**config.mk**
```make
export PLATFORM = ihp-sg13g2
export DESIGN_NAME = mod_down_counter
export DESIGN_NICKNAME = d
export VERILOG_FILES = /design/src/rtl/mod_down_counter.sv
export SDC_FILE = /design/constraint.sdc
export NUM_CORES = 1
export LEC_CHECK = 0
export BUFFER_PORTS_ARGS = -buffer_cell sg13g2_buf_4
export CORE_AREA = 20 20 83 86
export DETAILED_ROUTE_END_ITERATION = 7
export DIE_AREA = 0 0 103 106
export GPL_ROUTABILITY_DRIVEN = 1
export SKIP_LAST_GASP = 1
export SLEW_MARGIN = 20
export SYNTH_ARGS = -nofsm -noshare
export SYNTH_HDL_FRONTEND = slang
export SYNTH_SLANG_ARGS = --single-unit
```
**constraint.sdc**
```tcl
create_clock -name clk_i -period 0.8 [get_ports clk_i]
set_input_delay 0.04 -clock clk_i [delete_from_list [all_inputs] [get_ports clk_i]]
set_output_delay 0.04 -clock clk_i [all_outputs]
set_load 0.05 [all_outputs]
```
**src/rtl/mod_down_counter.sv**
```systemverilog
// Programmable modulo down-counter/timer with prescaler, one-shot or periodic reload,
// and a small run/pause/done state machine. All outputs are registered.
module mod_down_counter #(
  parameter int unsigned MAX_COUNT = 12,
  parameter int unsigned WIDTH     = 4,
  parameter int unsigned PRESCALE  = 1,
  parameter int unsigned RELOAD    = 0
) (
  input  logic             clk_i,
  input  logic             rst_ni,
  input  logic             load_i,
  input  logic [WIDTH-1:0] load_val_i,
  input  logic             start_i,
  input  logic             pause_i,
  output logic [WIDTH-1:0] count_o,
  output logic             running_o,
  output logic             tc_o
);

  localparam int unsigned      PsW    = (PRESCALE > 1) ? $clog2(PRESCALE) : 1;
  localparam logic [WIDTH-1:0] MaxVal = WIDTH'(MAX_COUNT - 1);
  localparam logic [PsW-1:0]   PsLast = PsW'(PRESCALE - 1);

  typedef enum logic [1:0] {StIdle, StRun, StPaused, StDone} state_e;

  state_e           state_q, state_d;
  logic [WIDTH-1:0] count_q, count_d;
  logic [PsW-1:0]   ps_q, ps_d;
  logic             tc_q, tc_d;
  logic             advance;

  always_comb begin
    state_d = state_q;
    count_d = count_q;
    ps_d    = ps_q;
    tc_d    = 1'b0;
    advance = 1'b0;

    if (load_i) begin
      count_d = (load_val_i > MaxVal) ? MaxVal : load_val_i;
      ps_d    = '0;
      state_d = StIdle;
    end else begin
      unique case (state_q)
        StIdle, StDone: begin
          if (start_i) begin
            if (count_q == '0) begin
              state_d = StDone;
              tc_d    = 1'b1;
            end else begin
              state_d = StRun;
              ps_d    = '0;
            end
          end
        end
        StRun: begin
          if (pause_i) begin
            state_d = StPaused;
          end else begin
            advance = 1'b1;
          end
        end
        StPaused: begin
          // Resume counts in the release cycle so each paused cycle costs exactly one cycle.
          if (!pause_i) begin
            state_d = StRun;
            advance = 1'b1;
          end
        end
        default: state_d = StIdle;
      endcase

      if (advance) begin
        if (ps_q == PsLast) begin
          ps_d = '0;
          if (count_q == '0) begin
            count_d = MaxVal;
          end else begin
            count_d = count_q - WIDTH'(1);
            if (count_q == WIDTH'(1)) begin
              tc_d = 1'b1;
              if (RELOAD == 0) begin
                state_d = StDone;
              end
            end
          end
        end else begin
          ps_d = ps_q + PsW'(1);
        end
      end
    end
  end

  always_ff @(posedge clk_i or negedge rst_ni) begin
    if (!rst_ni) begin
      state_q <= StIdle;
      count_q <= '0;
      ps_q    <= '0;
      tc_q    <= 1'b0;
    end else begin
      state_q <= state_d;
      count_q <= count_d;
      ps_q    <= ps_d;
      tc_q    <= tc_d;
    end
  end

  assign count_o   = count_q;
  assign running_o = (state_q == StRun);
  assign tc_o      = tc_q;

endmodule

```
; After elaboration in Yosys (flattened, before gate mapping)
; Index checks and enable logic that the tools add are counted.
; Widths: inputs -> output; s select.
[classes]
reduce_logical = 9
addsub = 2
muxes = 32
n_lt_le_gt_ge = 1
eq_ne = 6
[ops]
columns = op, count
row1 = $mux 4, 5
row2 = $mux 2, 9
row3 = $mux 1, 17
row4 = $pmux 2 s3, 1
row5 = $reduce_bool 3->1, 2
row6 = $eq 2x2->1 const B, 2
row7 = $eq 4x1->1 const B, 1
row8 = $gt 4x4->1 const B, 1
row9 = $logic_not 4->1, 1
row10 = $reduce_or 2->1, 2
row11 = $sub 4x1->4 const B, 1
row12 = $ne 3x3->1 const B, 1
row13 = $reduce_and 3->1, 1
row14 = $eq 2x1->1 const B, 1
row15 = $logic_not 2->1, 1
row16 = $ne 2x2->1 const B, 1
row17 = $reduce_and 2->1, 1
row18 = $reduce_bool 2->1, 1
row19 = $add 1x1->1 const B, 1
[word_totals]
register_bits = 8
out_inout_bits = 6
word_cells = 54

; Longest topological paths before layout
[depth]
depth_word = 9
depth_mapped = 4

; Worst setup path before layout
; Ideal clock, no wire load.
[synth_path]
path_kind = register -> register
start = register count_q[1] (netlist: count_o[1])
end = register count_q[3] (netlist: count_o[3])
arrival_ns = 0.772
setup_slack_ns = -0.097
setup_ns = 0.126
n_path_buf = 0
path_stages_with_launch = 5
cell_sequence = dfrbpq_1 or2_1 nor4_2 xnor2_1 o21ai_1
[synth_via]
elab_chain_cells = 5
word_cells_on_any_way = 6
classes_between = add/sub: 1 / mux: 4 / reduce/logical: 1
[synth_rtl]
columns = element, line_no
row1 = from (decl), 27  ; logic [WIDTH-1:0] count_q, count_d;
row2 = from (signal assigned), 102  ; count_q <= count_d;
row3 = $sub 4x1->4 / $logic_not 4->1 (equally long branches), "79, 76"
row4 = $mux 4 *, 76  ; if (count_q == '0) begin
row5 = $mux 4 *, 74  ; if (ps_q == PsLast) begin
row6 = $mux 4 *, 73  ; if (advance) begin
row7 = $mux 4 *, 39  ; if (load_i) begin
; Mark *: on every way between the ends. The rest lies on a longest branch, timed or not. The select of a mux whose other input is x is not followed.
; A chain may end at the register's enable or synchronous reset.

; Final worst setup path
[layout_path]
start = register state_q[1]
end = register count_q[2] (netlist: count_o[2])
[layout_via]
elab_chain_cells = 6
word_cells_on_any_way = 7
classes_between = eq/ne: 2 / mux: 2 / reduce/logical: 3
[layout_rtl]
columns = element, line_no
row1 = from (decl), 26  ; state_e state_q, state_d;
row2 = from (signal assigned), 96  ; state_q <= StIdle;
row3 = from (signal assigned), 101  ; state_q <= state_d;
row4 = $eq 2x1->1 / $eq 2x2->1 (equally long branches), 44  ; unique case (state_q)
row5 = $reduce_or 2->1 (no line) *, -
row6 = $mux 1 *, -
row7 = $mux 1 *, 39
row8 = $reduce_bool 2->1 (no line) *, -
row9 = $reduce_and 2->1 (no line) *, -
; Marked as above.

==> flow_summary.toml <==
[status]
outcome = "finished with violations"
violations = "negative setup slack"

[logic_synthesis]
synth-seq-area-share_pct = 46.1
syn_nets = 56
yosysUniqueCellTypes = 21
yosys_warnings = 1
synthCells = 47
synthTopCellsByArea = "dfrbpq_1, o21ai_1, a22oi_1"
avgSynthCellArea_um2 = 15.8
yosysTopAreaCellShare_pct = 46.1
syn-cell-area_um2 = 744
synth.largest_area_cell = "dfrbpq_1"
ys_seq_elements = 7

[clocking]
clock-sinks = 7
tritoncts = "built"
clock_path_buffers = 2
postCtsHoldBufs = 0
clk_pin_slew_ps = 50
htree_levels = 1
cts-buffers-inserted = 3
clock_latency_ps = 150
clockRootBuffer = "buf_2"

[route]
route.detailed.drc = 0
wl_metal2_um = 890
num_vias = 442
finalWirelength_mm = 1.75
firstDrtPassIters = 4
dr_wl_metal3_um = 823
routedWlPerCell_um = 23.3
drt-vias-per-instance = 5.89
wl_metal4_um = 37
drtIter0Drc = 46
ant_nets = 0

[hold_path]
min_from = "load_i"
hold_path_class = "input port to register"
holdPathEnd = "tc_o"
whs_path_depth = 2

[pwr]
peakVddDrop_v = 0.00353
leakagePower_nw = 173
powerDensity_nw_per_um2 = 920

[sta]
hold_violations = 0
max_slew_margin_pct = 93.4
grt_setup_unrepaired = "true"
skew_ps = 0.577
layout_worst_path_cycle_share_pct = 105
setup_slack_ps = -42.6
tightest_slew_ps = 164
tns_ps = -114
max_freq_mhz = 1190
fin_crit_ps = 843
drv_fanout = 0
slew_viol_final = 0
finalSetupViolations = 4

[critical_path]
r2r_cells = 5
path_max_fanout = 4
cp.arrival_ps = 860
required_ps = 820
rr_endpoint = "count_o[2]"
path_class = "register to register"
crit_path_start_kind = "register"
cp-end-kind = "register"
r2r_setup_slack_ps = -40
r2r_start = "state_q[1]"

[layout]
syn_to_final_growth_pct = 48.0
final_area_um2 = 1100
antenna_cells = 0
layout_common_cells = "buf_4, buf_1, o21ai_1"
nets = 85
final_common_cell = "buf_4"
final_util_pct = 29.2
drive_gt1_share_pct = 36.0

[floorplanning]
ios = 15
dieHeight_um = 106
num_rows = 16
die_w_um = 103
core_um2 = 3770
taps = 0
initial_core_util_pct = 19.7
die_area_um2 = 10900

[placement]
dp_hpwl_mm = 1.29
place_area_um2 = 1010
io_buffers = 14
finalWeightedCongestion = 0.517
pre_cts_slack_ps = -31.0

[global_routing]
grt_pass1_wl_mm = 2.81
grt_util_all_layers_pct = 2.48
antenna_found_initial = 0
overflow = 0
grt_max_degree = 9
grt_pass1_vias = 455

[flow_run]
drv_cap = 0
layer usage:
metal   track usage [%]  up-vias  part of all wire [%]
Metal3             3.95       12                    47
Metal2             6.30      195                    51
Metal4                0        0                   2.1
Metal5                0        -                     0
Metal1                -      235                     -
cell type report:
class / instances / area (µm²)
Inverter: 2 / 10.9
Sequential cell: 7 / 348
Multi-Input combinational cell: 37 / 410
Timing Repair Buffer: 25 / 299
Clock buffer: 3 / 27.2
Fill cell: 258 / 2670
Clock inverter: 1 / 5.44
worst max path at each step:
stage | startpoint | to | slack (ps)
global route | state_q[1] | count_o[2] | -120
finish | state_q[1] | count_o[2] | -40
CTS | state_q[0] | count_o[2] | -20
global placement | state_q[1] | count_o[2] | -10
floorplan | count_o[2] | count_o[3] | -80
detailed placement | state_q[1] | count_o[2] | -30
cell families (layout without fill, tap and decap cells):
| logic type | after synthesis | after routing | synth area share, % |
|---|---|---|---|
| and+or+nand+nor | 21 | 21 | 28.1 |
| AOI/OAI and AO/OA | 14 | 14 | 19.5 |
| DFF | 7 | 7 | 46.1 |
| buffers and inverters | 3 | 31 | 2.44 |
| xor gates and xnor gates | 2 | 2 | 3.90 |
cell usage after synthesis, drive strengths merged:
cell type / n
inv: 2
and2: 1
a21oi: 3
nor2b: 2
a22oi: 4
nor2: 5
nand2b: 1
buf: 1
nand2: 2
a221oi: 2
or3: 1
o21ai: 5
dfrbpq: 7
nand3: 2
nor4: 2
or2: 2
xnor2: 2
nor3: 2
or4: 1
metrics by stage:
| step | cells | total power, mW | hold slack [ps] |
|---|---|---|---|
| global placement | 68 | 0.818 | 209 |
| CTS | 75 | 1.01 | 44.9 |
| global route | 75 | 1.07 | 36.9 |
| finish | 75 | 1.01 | 53.9 |
| floorplan | 47 | 0.703 | 127 |
| detailed placement | 68 | 0.820 | 210 |
critical path, stage by stage, from the launching register on:
cell      delay (ps)
dfrbpq_2         190
xnor2_1          110
buf_4            100
nor3_2           140
a21oi_2           90
a22oi_1           90
power breakdown:
group	switching [mW]	internal, mW	total (mW)
Clock	0.0795	0.0777	0.157
Combinational	0.170	0.138	0.308
Sequential	0.0263	0.521	0.548
sequential cells by signal, indices dropped and copies added, names as in the netlist:
name     cells
tc_o         1
count_o      4
state_q      2
timing repair:
item / 4_1_cts / 5_1_grt
gates resized for setup: 0 / 4
pin swaps: 5 / 3
setup buffers: 3 / 0
endpoints found under the setup margin: 5 / 7
Power figures use the tool's default switching activity.
